===== src/rtl/uart_rx_assembler.sv =====
// uart_rx_assembler: 8N1 LSB-first serial receiver producing framed bytes and a one-cycle byte_done strobe.
module uart_rx_assembler #(
    parameter int CLKS_PER_BIT = 10,
    parameter int HALF_BIT     = CLKS_PER_BIT / 2
) (
    input  logic       clk,
    input  logic       n_rst,
    input  logic       serial_in,
    output logic [7:0] rx_data,
    output logic       byte_done,
    output logic       framing_error,
    output logic       busy
);
    localparam int CW = $clog2(CLKS_PER_BIT);

    generate
        if (CLKS_PER_BIT < 4) begin : g_bad_param
            $error("uart_rx_assembler: CLKS_PER_BIT must be 4 or more");
        end
    endgenerate

    typedef enum logic [2:0] {IDLE, START, DATA, STOP, WAIT_IDLE} state_t;

    state_t          state, state_nx;
    logic            s1, rx_s;
    logic [CW-1:0]   cnt, cnt_nx;
    logic [2:0]      bit_idx, bit_idx_nx;
    logic [7:0]      shreg, shreg_nx, rx_data_nx;
    logic            byte_done_nx, fe_nx;
    logic            half_tick, last_tick;

    assign half_tick = cnt == CW'(HALF_BIT - 1);
    assign last_tick = cnt == CW'(CLKS_PER_BIT - 1);
    assign busy      = state != IDLE;

    always_ff @(posedge clk or negedge n_rst) begin
        if (!n_rst) begin
            s1            <= 1'b1;
            rx_s          <= 1'b1;
            state         <= IDLE;
            cnt           <= '0;
            bit_idx       <= '0;
            shreg         <= '0;
            rx_data       <= '0;
            byte_done     <= 1'b0;
            framing_error <= 1'b0;
        end else begin
            s1            <= serial_in;
            rx_s          <= s1;
            state         <= state_nx;
            cnt           <= cnt_nx;
            bit_idx       <= bit_idx_nx;
            shreg         <= shreg_nx;
            rx_data       <= rx_data_nx;
            byte_done     <= byte_done_nx;
            framing_error <= fe_nx;
        end
    end

    always_comb begin
        state_nx     = state;
        cnt_nx       = cnt + 1'b1;
        bit_idx_nx   = bit_idx;
        shreg_nx     = shreg;
        rx_data_nx   = rx_data;
        byte_done_nx = 1'b0;
        fe_nx        = framing_error;
        case (state)
            IDLE: begin
                cnt_nx   = '0;
                state_nx = rx_s ? IDLE : START;
            end
            START: if (half_tick) begin
                cnt_nx     = '0;
                bit_idx_nx = '0;
                state_nx   = rx_s ? IDLE : DATA;
            end
            // right shift so the first (LSB) bit lands in bit 0 after eight samples
            DATA: if (last_tick) begin
                cnt_nx     = '0;
                shreg_nx   = {rx_s, shreg[7:1]};
                bit_idx_nx = bit_idx + 1'b1;
                state_nx   = (bit_idx == 3'd7) ? STOP : DATA;
            end
            STOP: if (last_tick) begin
                cnt_nx       = '0;
                fe_nx        = !rx_s;
                rx_data_nx   = rx_s ? shreg : rx_data;
                byte_done_nx = rx_s;
                state_nx     = rx_s ? IDLE : WAIT_IDLE;
            end
            WAIT_IDLE: begin
                cnt_nx   = '0;
                state_nx = rx_s ? IDLE : WAIT_IDLE;
            end
            default: begin
                cnt_nx   = '0;
                state_nx = IDLE;
            end
        endcase
    end
endmodule

===== config.mk =====
export PLATFORM = ihp-sg13g2
export DESIGN_NAME = uart_rx_assembler
export DESIGN_NICKNAME = d
export VERILOG_FILES = /design/src/rtl/uart_rx_assembler.sv
export SDC_FILE = /design/constraint.sdc
export NUM_CORES = 1
export LEC_CHECK = 0
export ABC_AREA = 1
export BUFFER_PORTS_ARGS = -buffer_cell sg13g2_buf_4
export CELL_PAD_IN_SITES_DETAIL_PLACEMENT = 1
export CELL_PAD_IN_SITES_GLOBAL_PLACEMENT = 1
export CORE_UTILIZATION = 45
export CTS_CLUSTER_DIAMETER = 60
export DETAILED_ROUTE_END_ITERATION = 10
export PLACE_DENSITY_LB_ADDON = 0.1
export SYNTH_ARGS = -nofsm -noshare
export SYNTH_HDL_FRONTEND = slang
export SYNTH_SLANG_ARGS = --single-unit

===== constraint.sdc =====
create_clock -name clk -period 1.2 [get_ports clk]
set_clock_uncertainty 0.15 [all_clocks]
set_input_delay 0.24 -clock clk [delete_from_list [all_inputs] [get_ports clk]]
set_output_delay 0.24 -clock clk [all_outputs]
set_load 0.05 [all_outputs]

# == Word-level counts from Yosys, hierarchy flattened ==
# Index checks and enable logic that the tools add are counted.
# totals
regBits,30
inputBits,3
out_inout_bits,11
wordCells,47
# op_classes
add_sub_neg,2
eq_ne,10
n_mux,16
reduce_logical,10
# ops
operator,count
$mux W3,6
$pmux W3 S5,1
$reduce_and A3 Y1,3
$mux W4,2
$pmux W4 S2,1
$eq A3 B2 Y1 const B,2
$eq A3 B3 Y1 const B,2
$ne A2 B2 Y1 const B,3
$pmux W3 S2,1
$add A4 B1 Y4 const B,1
$eq A4 B3 Y1 const B,1
$eq A4 B4 Y1 const B,1
$mux W1,4
$reduce_and A2 Y1,2
$add A3 B1 Y3 const B,1
$eq A3 B1 Y1 const B,1
$logic_not A3 Y1,1
$reduce_bool A3 Y1,1
$mux W2,1
$reduce_bool A2 Y1,1
$reduce_or A2 Y1,1
$logic_not A1 Y1,1

# == Depth between registers and ports, before layout ==
# Gate-level depths: netlist (run 1).
# depth
ltp_word,4
mapped_depth,8
ltp_nobuf,7

# == Worst setup path after synthesis (run 1) ==
# No wires, ideal clock.
# synth_timing
path_kind,flip-flop to flip-flop
startpoint,register state[1]
endpoint,register rx_data[0]
setup_time_ns,0.121
arrival_ns,0.760
required_ns,0.929
path_slack_ns,0.170
stages_incl_launch_ff,8
path_buffers,0
period_less_slack_ns,1.030
path_cell_list,dfrbpq_1 -> inv_4 -> nor2_2 -> nand2_2 -> nor2_2 -> nand2_2 -> nand2_1 -> nand2_1
# synth_via
elab_chain_cells,2
# synth_lines
element,line_no,source
"start, declared",24,"state_t state, state_nx;"
"start signal, assigned",50,state <= state_nx;
$eq A3 B2 Y1,68,case (state)
$reduce_and A3 Y1 (no line),-,
"end signal, assigned",54,rx_data <= rx_data_nx;
"end, declared",9,"output logic [7:0] rx_data,"
# No other way between the ends.
# A chain may end at the register's enable or synchronous reset.

# == Final worst setup path (run 1) ==
# layout_timing
startpoint,register state[0]
endpoint,output port busy
# layout_via
elab_chain_cells,1
# layout_lines
element,line_no,source
$reduce_bool A3 Y1,34,assign busy = state != IDLE;
"end, declared",12,output logic busy
# No other way between the ends.

==> impl_metrics.py, run 1 <==
metrics = {
    "global_routing": {
        "grt.total_usage_pct": 5.483,
        "globalRoute.totalOverflow": 0,
        "antenna_found_initial": 0,
        "grt_max_degree": 9,
        "metal2_usage_pct": 14.33,
        "grt_pass1_wl_um": 7200,
        "grt-busiest-layer": "Metal2",
        "gr-usage-metal3_pct": 8.408,
        "grt_pass1_vias": 1193,
        "grt_util_metal4_pct": 0,
    },
    "critical_path": {
        "rrSetupSlack_ns": 0.12,
        "worst-path-max-fanout": 4,
        "crit_end": "busy",
        "r2r-end": "rx_data[0]",
        "critPathKind": "flop to output port",
        "arrival_ns": 0.73,
        "reg2regPathDepth": 8,
        "cp-startpoint": "state[0]",
        "cp-end-kind": "output port",
        "crit_required_ns": 0.81,
        "start_kind": "flop",
        "r2r_start": "state[1]",
    },
    "final_layout": {
        "antenna_cells": 0,
        "n_fill_cell": 370,
        "finish.utilization_pct": 56.15,
        "regArea_um2": 1473,
        "final_nets": 204,
        "drive_gt1_share_pct": 21.39,
        "syn2layout_area_growth_pct": 20.10,
        "multi_input_area_um2": 909.0,
    },
    "sta": {
        "drv_fanout": 0,
        "worst_pin_slew_ns": 0.2283,
        "slew_headroom_pct": 90.90,
        "drv_slew": 0,
        "final_hold_viol_count": 0,
        "setup_violations": 0,
        "rsz0062_at_grt": "no",
        "fin_crit_ns": 1.121,
        "max_freq_mhz": 892.0,
        "hold_ws_ns": 0.05617,
        "finalCritPeriodShare_pct": 93.42,
        "layout_setup_ws_ns": 0.07891,
    },
    "worst_hold_path": {
        "hold_class": "flop to flop",
    },
    "route": {
        "wl_per_cell_um": 20.72,
        "drcViolationCount": 0,
        "num_vias": 1093,
        "drt_first_pass_iters": 4,
        "drtIter0Drc": 60,
        "via_per_inst": 5.438,
        "ant_nets": 0,
        "routed_wl_um": 4165,
    },
    "power_and_ir_drop": {
        "p_per_area_nw_per_um2": 1040,
        "leakage_nw": 140.9,
        "power_mw": 3.099,
        "vdd.ir_drop.worst_mv": 7.069,
    },
    "synth": {
        "synth_cell_types": 16,
        "syn_avg_cell_area_um2": 15.51,
        "ys.warnings.count": 1,
        "synth.ff_latch_count": 30,
        "synth-seq-area-share_pct": 59.21,
        "synth_nets": 163,
        "synth_area_um2": 2482,
        "syn_inst": 160,
    },
    "die": {
        "rows": 19,
        "core_um2": 5309,
        "initial_utilization_pct": 46.75,
        "dieArea_um2": 11940,
        "ios": 14,
        "die_x_um": 109.3,
        "n_tap_cell": 0,
        "die_height_um": 109.3,
    },
    "placed_design": {
        "hpwl_um": 3227,
        "gp_congestion": 0.4826,
        "io_buffers": 13,
        "dp_slack_ns": -0.02061,
    },
    "cts": {
        "cts_sinks": 30,
        "ctsHtreeMaxLevel": 3,
        "cts.clk_slew.worst_paths_ns": 0.04,
        "root_buffer": "buf_4",
        "clk_latency_ns": 0.21,
        "numCtsBuffers": 9,
        "cts_buffer_depth": 2,
        "cts_tree": "built",
    },
    "outcome": {
        "run_status": "complete, no violations",
    },
    "job": {
        "max_cap_violations": 0,
    },
}
## cells in the mapped netlist
library cell	number	share of area, %
buf_2	1	0.37
o21ai_1	5	1.8
dfrbpq_1	30	59
buf_1	1	0.29
nor2b_1	2	0.73
nand3_1	13	4.8
nand2_2	4	1.8
inv_4	1	0.44
nor2_2	2	0.88
inv_1	16	3.5
nand2_1	49	14
nor2_1	22	6.4
a21oi_1	7	2.6
nor3_1	4	1.5
inv_2	1	0.29
xnor2_1	2	1.2
## how the worst min path moves through the flow
stage / startpoint / endpoint / slack, ns / cells after the start
after CTS: s1 / rx_s / 0.05 / 0
after detailed placement: s1 / rx_s / 0.04 / 0
after floorplan: s1 / rx_s / 0.03 / 0
after global routing: n_rst / shreg[6] / 0.05 / 1
after global placement: s1 / rx_s / 0.04 / 0
final: s1 / rx_s / 0.06 / 0
## cell families after synthesis
| kind of cell | count (synthesis) | share of synthesized area, % |
|---|---|---|
| AND/OR/NAND/NOR | 96 | 30.34 |
| flip-flops | 30 | 59.21 |
| buffers and inverters | 20 | 4.898 |
| AO/OA/AOI/OAI | 12 | 4.386 |
| XOR/XNOR | 2 | 1.170 |
## registers in the layout, summed over array words and instances (netlist names)
register and cells:
framing_error 1, s1 1, byte_done 1, cnt 4, state 3, shreg 8, rx_data 8, bit_idx 3
rx_s 1
## worst max-delay path, cell delays in order (launching register included)
cell and delay [ns]:
dfrbpq_2 0.20, buf_2 0.09, nor2_2 0.07, nand2_1 0.06, buf_4 0.11
## cell usage in the layout (no fill, tap or decap)
cell type,netlist,final
inv_4,1,1
nor2b_1,2,2
nand2_2,4,7
buf_2,1,5
nor3_1,4,4
dfrbpq_1,30,28
dfrbpq_2,0,2
o21ai_1,5,5
inv_1,16,18
nand2_1,49,46
inv_2,1,1
xnor2_1,2,2
nand3_1,13,13
dlygate4sd3_1,0,1
nor2_2,2,4
nor2_1,22,20
buf_4,0,23
a21oi_1,7,7
buf_1,1,12
## per-layer routing
layer,wire length [um],part of all wire [%]
Metal3,1808,43
Metal4,60,1.4
Metal2,2297,55
Metal5,0,0
## layout make-up
class	instances	area share, %
sequential	30	49.42
clock inverter	2	0.3652
multi-input combinational	110	30.49
timing repair buffer	32	11.81
clock buffer	9	4.382
inverter	18	3.530
## report_power, final
| part | total [mW] | switching [mW] | internal [mW] |
|---|---|---|---|
| clock network | 0.509 | 0.231 | 0.278 |
| logic | 0.678 | 0.407 | 0.271 |
| registers | 1.91 | 0.148 | 1.76 |
| total | 3.10 | 0.786 | 2.31 |
## stage by stage
stage / TNS (ns) / cell area (um2) / cells
6_report: 0 / 2981 / 201
5_1_grt: 0 / 2981 / 201
4_1_cts: 0 / 2927 / 196
3_5_place_dp: -0.02460 / 2762 / 184
3_3_place_gp: 0 / 2762 / 184
2_1_floorplan: 0 / 2482 / 160
## repair_timing
item | CTS | global route
endpoints found under the setup margin | 8 | 17
hold buffers | 1 | 0
pin swaps | 0 | 1
resized for setup | 2 | 7
hold endpoints to repair | 1 | 0
setup buffers | 0 | 5
Power figures use the tool's default switching activity.
==> inputs of run 2 (changes only) <==
--- a/config.mk
+++ b/config.mk
@@ -12,6 +12,7 @@
 export CORE_UTILIZATION = 45
 export CTS_CLUSTER_DIAMETER = 60
 export DETAILED_ROUTE_END_ITERATION = 10
+export HOLD_SLACK_MARGIN = 0.12
 export PLACE_DENSITY_LB_ADDON = 0.1
 export SYNTH_ARGS = -nofsm -noshare
 export SYNTH_HDL_FRONTEND = slang
==> run 2 against run 1 <==
Net effect:
- global-route usage barely moved
- critical path type unchanged
- largest cell class unchanged
- wire length rose by 0.31%
- critical endpoint unchanged
- clock-buffer cell count is the same
- power grew 0.12%
- first-iteration DRC count fell by 1.7%
==> impl_metrics.py, run 2 (synthesis results as in run 1) <==
metrics = {
    "final_layout": {
        "final_cells": 203,
        "n_fill_cell": 370,
        "mostFrequentLayoutCell": "nand2_1",
        "antenna_cells": 0,
        "multi_input_area_um2": 909.0,
        "syn2layout_area_growth_pct": 21.42,
        "regArea_um2": 1473,
        "largestRegisters": "rx_data (8), shreg (8), cnt (4)",
        "drive_gt1_share_pct": 21.18,
        "final_nets": 206,
        "final_cell_mix": "nand2_1 (46), dfrbpq_1 (28), buf_4 (23), nor2_1 (20), inv_1 (18)",
    },
    "power_and_ir_drop": {
        "p_switching_mw": 0.7858,
        "vdd.ir_drop.worst_mv": 7.100,
        "power_mw": 3.103,
        "switching_share_pct": 25.32,
        "sequentialPowerShare_pct": 61.6,
        "p_int_mw": 2.317,
        "clkPwrFrac_pct": 16.4,
        "p_per_area_nw_per_um2": 1030,
        "combPwrFrac_pct": 22.0,
        "leakage_nw": 138.9,
    },
    "critical_path": {
        "crit_slowest_cell": "dfrbpq_2",
        "r2r_start": "state[1]",
        "max_stage_delay_ns": 0.20,
        "crit_family": "flip-flops",
        "start_kind": "flop",
        "reg2regPathDepth": 8,
        "cp-end-kind": "output port",
        "worst-path-max-fanout": 4,
        "crit_chain": "buf_2 > nor2_2 > nand2_1 > buf_4",
        "rrSetupSlack_ns": 0.12,
        "crit_required_ns": 0.81,
        "crit_buf_inv": 2,
        "arrival_ns": 0.73,
        "r2r-end": "rx_data[0]",
        "critPathKind": "flop to output port",
    },
    "sta": {
        "drv_slew": 0,
        "fin_crit_ns": 1.121,
        "worst_pin_slew_ns": 0.2283,
        "finalCritPeriodShare_pct": 93.43,
        "drv_fanout": 0,
        "finalSetupTns_ns": 0,
        "setup_violations": 0,
        "rsz0062_at_grt": "no",
        "slew_headroom_pct": 90.89,
        "final_hold_viol_count": 0,
        "max_freq_mhz": 891.9,
    },
    "die": {
        "die_height_um": 109.3,
        "initial_utilization_pct": 46.75,
        "dieArea_um2": 11940,
        "rows": 19,
        "core_um2": 5309,
        "die_x_um": 109.3,
        "ios": 14,
        "n_tap_cell": 0,
    },
    "cts": {
        "root_buffer": "buf_4",
        "clk_latency_ns": 0.21,
        "cts.clk_slew.worst_paths_ns": 0.04,
        "numCtsBuffers": 9,
        "ctsHtreeMaxLevel": 3,
        "cts_tree": "built",
        "cts_buffer_depth": 2,
        "cts_sinks": 30,
    },
    "job": {
        "max_cap_violations": 0,
    },
    "global_routing": {
        "grt_pass1_wl_um": 7207,
        "grt-busiest-layer": "Metal2",
        "globalRoute.totalOverflow": 0,
        "metal2_usage_pct": 14.25,
        "grt_max_degree": 9,
        "grt_pass1_vias": 1201,
        "gr-usage-metal3_pct": 8.437,
        "grt.total_usage_pct": 5.475,
        "grt_util_metal4_pct": 0,
        "antenna_found_initial": 0,
    },
    "route": {
        "wl_per_cell_um": 20.58,
        "routed_wl_um": 4178,
        "ant_nets": 0,
        "drcViolationCount": 0,
        "drt_first_pass_iters": 4,
        "via_per_inst": 5.360,
        "num_vias": 1088,
        "drtIter0Drc": 59,
    },
    "placed_design": {
        "io_buffers": 13,
        "gp_congestion": 0.4826,
        "hpwl_um": 3227,
        "dp_cells": 184,
    },
    "worst_hold_path": {
        "holdPathStages": 2,
        "hold_class": "flop to flop",
        "min_to": "rx_data[5]",
        "worstHoldStart": "rx_data[5]",
    },
    "outcome": {
        "run_status": "complete, no violations",
    },
}
-- run 2: cell count changes in the layout (fill, tap and decap cells not counted) --
| cell | previous run | this run |
|---|---|---|
| dlygate4sd3_1 | 1 | 3 |
-- run 2: power groups by stage --
stage	sequential [mW]	clock [mW]	combinational [mW]
5_1_grt	1.95	0.568	0.780
4_1_cts	1.91	0.524	0.661
2_1_floorplan	1.96	0	0.365
3_3_place_gp	1.92	0	0.615
3_5_place_dp	1.93	0	0.648
6_report	1.91	0.508	0.683
-- run 2: worst min-delay path: cells and delay by family (launching register included) --
kind	cells	cell delay [ns]
AND/OR/NAND/NOR	2	0.08
flip-flops	1	0.18
-- run 2: area by class of cell --
| class | instances | area share (%) |
|---|---|---|
| sequential | 30 | 48.89 |
| inverter | 18 | 3.492 |
| timing repair buffer | 34 | 12.76 |
| clock inverter | 2 | 0.3612 |
| clock buffer | 9 | 4.335 |
| multi-input combinational | 110 | 30.16 |
-- run 2: routing by layer --
| metal | vias to the layer above | wire length, um |
|---|---|---|
| Metal2 | 473 | 2322 |
| Metal4 | 0 | 55 |
| Metal1 | 609 | - |
| Metal5 | - | 0 |
| Metal3 | 6 | 1799 |
-- run 2: how the worst max path moves through the flow --
stage               startpoint          to  slack, ns  cells past startpoint
global route            cnt[0]  bit_idx[2]      0.006                      7
global placement      state[2]    shreg[3]       0.08                      7
detailed placement    state[2]    shreg[3]      -0.02                      7
finish                state[0]        busy       0.08                      4
floorplan             state[1]  rx_data[0]       0.17                      7
CTS                   state[0]        busy       0.02                      4
-- run 2: stage by stage --
step	hold WS, ns	setup WS, ns	util [%]	area, um2
global placement	0.03621	0.08141	52.02	2762
CTS	0.1428	0.02213	55.74	2959
global route	0.1681	0.005612	56.77	3014
floorplan	0.03358	0.1698	-	2482
finish	0.1389	0.07884	56.77	3014
detailed placement	0.04318	-0.02061	52.02	2762
-- run 2: what timing repair did --
| item | 4_1_cts | 5_1_grt |
|---|---|---|
| endpoints found under the setup margin | 8 | 17 |
| endpoints found under the hold margin | 4 | 0 |
| pin swaps | 0 | 1 |
| setup buffers | 0 | 5 |
| resized for setup | 2 | 7 |
| hold buffers | 3 | 0 |
==> inputs of run 3 (changes only) <==
--- a/config.mk
+++ b/config.mk
@@ -5,11 +5,10 @@
 export SDC_FILE = /design/constraint.sdc
 export NUM_CORES = 1
 export LEC_CHECK = 0
-export ABC_AREA = 1
 export BUFFER_PORTS_ARGS = -buffer_cell sg13g2_buf_4
 export CELL_PAD_IN_SITES_DETAIL_PLACEMENT = 1
 export CELL_PAD_IN_SITES_GLOBAL_PLACEMENT = 1
-export CORE_UTILIZATION = 45
+export CORE_UTILIZATION = 48
 export CTS_CLUSTER_DIAMETER = 60
 export DETAILED_ROUTE_END_ITERATION = 10
 export HOLD_SLACK_MARGIN = 0.12
==> run 3 against run 2 <==
Net effect:
- maximum frequency down 1.7%
- clock-buffer cell count stayed put
- sequential cell count unchanged
- clock power decreased by 0.8%
- global-route usage shrank 0.27 points
- power shrank 14%
- hold slack better by 0.0044 ns
- wire length shrank 9.5%
- worst setup slack got worse by 0.020 ns
- largest power group unchanged
==> impl_metrics.py, run 3 <==
metrics = {
    "outcome": {
        "run_status": "complete, no violations",
    },
    "route": {
        "routed_wl_um": 3781,
        "wl_per_cell_um": 24.39,
        "drt_first_pass_iters": 4,
        "drcViolationCount": 0,
        "drtIter0Drc": 36,
        "ant_nets": 0,
        "via_per_inst": 5.903,
        "num_vias": 915,
    },
    "synth": {
        "yosysMostFrequentCell": "dfrbpq_1",
        "ys.flop_type": "dfrbpq_1",
        "synth-seq-area-share_pct": 60.68,
        "ys_top_cells_by_area": "dfrbpq_1 (61%), mux2_1 (12%), buf_16 (3.7%)",
        "yosys.area.top_type": "dfrbpq_1",
        "synth_area_um2": 2422,
        "synth_cell_types": 26,
        "ys.warnings.count": 1,
        "yosys-top-cells-count": "dfrbpq_1 (30), mux2_1 (16), nor2_1 (10)",
        "syn_avg_cell_area_um2": 22.02,
        "synth.ff_latch_count": 30,
        "synth_nets": 113,
        "synth_top_area_share_pct": 60.68,
        "syn_inst": 110,
    },
    "die": {
        "dieArea_um2": 11240,
        "core_um2": 4801,
        "rows": 18,
        "initial_utilization_pct": 50.45,
        "die_height_um": 106.0,
        "n_tap_cell": 0,
        "ios": 14,
        "die_x_um": 106.0,
    },
    "cts": {
        "clk_latency_ns": 0.21,
        "ctsHtreeMaxLevel": 3,
        "cts_sinks": 30,
        "cts_tree": "built",
        "numCtsBuffers": 9,
        "cts.clk_slew.worst_paths_ns": 0.04,
        "cts_buffer_depth": 2,
        "root_buffer": "buf_4",
    },
    "global_routing": {
        "grt.total_usage_pct": 5.200,
        "grt_pass1_vias": 981,
        "antenna_found_initial": 0,
        "globalRoute.totalOverflow": 0,
        "grt_max_degree": 9,
        "grt_pass1_wl_um": 5997,
    },
    "final_layout": {
        "antenna_cells": 0,
        "finish.utilization_pct": 60.39,
        "final_nets": 158,
        "postLayoutCellArea_um2": 2899,
        "syn2layout_area_growth_pct": 19.70,
        "final_cell_mix": "dfrbpq_1 (28), buf_4 (22), mux2_1 (16), buf_1 (16), nor2_1 (9)",
        "n_fill_cell": 288,
        "largestRegisters": "rx_data (8), shreg (8), cnt (4)",
        "drive_gt1_share_pct": 23.87,
        "mostFrequentLayoutCell": "dfrbpq_1",
    },
    "sta": {
        "drv_fanout": 0,
        "worst_pin_slew_ns": 0.2273,
        "slew_headroom_pct": 90.93,
        "rsz0062_at_grt": "yes",
        "max_freq_mhz": 876.7,
        "drv_slew": 0,
        "setup_violations": 0,
        "finalCritPeriodShare_pct": 95.06,
        "final_hold_viol_count": 0,
        "hold_ws_ns": 0.1433,
        "fin_crit_ns": 1.141,
    },
    "power_and_ir_drop": {
        "power_mw": 2.671,
        "vdd.ir_drop.worst_mv": 5.912,
        "p_per_area_nw_per_um2": 921.2,
        "leakage_nw": 123.7,
    },
    "placed_design": {
        "dpl-instance-area_um2": 2636,
        "gp_congestion": 0.4555,
        "hpwl_um": 2744,
        "io_buffers": 13,
    },
    "critical_path": {
        "crit_required_ns": 1.14,
        "crit_end": "shreg[1]",
        "r2r_start": "cnt[2]",
        "cp-startpoint": "cnt[2]",
        "reg2regPathDepth": 5,
        "start_kind": "flop",
        "rrSetupSlack_ns": 0.06,
        "arrival_ns": 1.09,
        "critPathKind": "flop to flop",
        "cp-end-kind": "flop",
        "r2r-end": "shreg[1]",
        "worst-path-max-fanout": 8,
    },
    "worst_hold_path": {
        "worstHoldStart": "framing_error",
        "hold_class": "flop to flop",
    },
    "job": {
        "max_cap_violations": 0,
    },
}
[run 3: cell types whose count changed in the layout (fill, tap and decap cells not counted), moves of 5 or more]
cell | previous run | this run
a21oi_1 | 7 | 2
inv_1 | 18 | 8
mux2_1 | 0 | 16
nand2_1 | 46 | 8
nand2_2 | 7 | 0
nand3_1 | 13 | 3
nor2_1 | 20 | 9
[run 3: logic make-up after synthesis]
logic type / synth area share [%]
multiplexers: 11.99
flip-flops: 60.68
AND/OR/NAND/NOR: 14.38
buffers and inverters: 6.442
AO/OA/AOI/OAI: 5.912
XOR/XNOR: 0.5993
[run 3: area by class of cell]
type                       instances  area [um2]  area share, %
clock buffer                       9       130.6          4.506
multi-input combinational         70       814.7          28.10
clock inverter                     2       10.89         0.3755
inverter                           6       32.66          1.126
timing repair buffer              38       437.3          15.08
sequential                        30        1473          50.81
[run 3: worst min path at each step]
stage	end	slack [ns]	depth (start not counted)
2_1_floorplan	rx_s	0.03	0
3_3_place_gp	rx_s	0.03	0
3_5_place_dp	rx_s	0.04	0
4_1_cts	framing_error	0.14	2
5_1_grt	framing_error	0.16	2
6_report	framing_error	0.14	2
[run 3: critical path, stage by stage, from the launching register on]
cell and delay, ns:
dfrbpq_1 0.19, nor2_2 0.10, buf_2 0.10, and4_1 0.18, buf_4 0.14, mux2_1 0.17
[run 3: power by group]
part           switching, mW  internal, mW
combinational          0.304         0.255
clock                  0.226         0.278
sequential            0.0608          1.55
[run 3: what timing repair did]
action / CTS / global route
hold buffers: 3 / 0
pin swaps: 1 / 4
gates resized for setup: 4 / 8
hold endpoints to repair: 6 / 0
setup endpoints to repair: 1 / 20
setup buffers: 1 / 4
[run 3: stage by stage]
step / setup WS (ns) / instances / setup TNS, ns
finish: 0.05930 / 155 / 0
global route: -0.01054 / 155 / -0.02622
CTS: 0.01130 / 151 / 0
detailed placement: 0.02847 / 137 / 0
global placement: 0.03489 / 137 / 0
floorplan: 0.009557 / 110 / 0
[run 3: metal layers]
metal   vias to the layer above  wire length, um  share of wire [%]  global-route usage (%)
Metal1                      495                -                  -                       -
Metal2                      403             2018                 53                   13.02
Metal3                       17             1672                 44                   8.342
Metal4                        0               91                2.4                       0
Metal5                        -                0                  0                       0
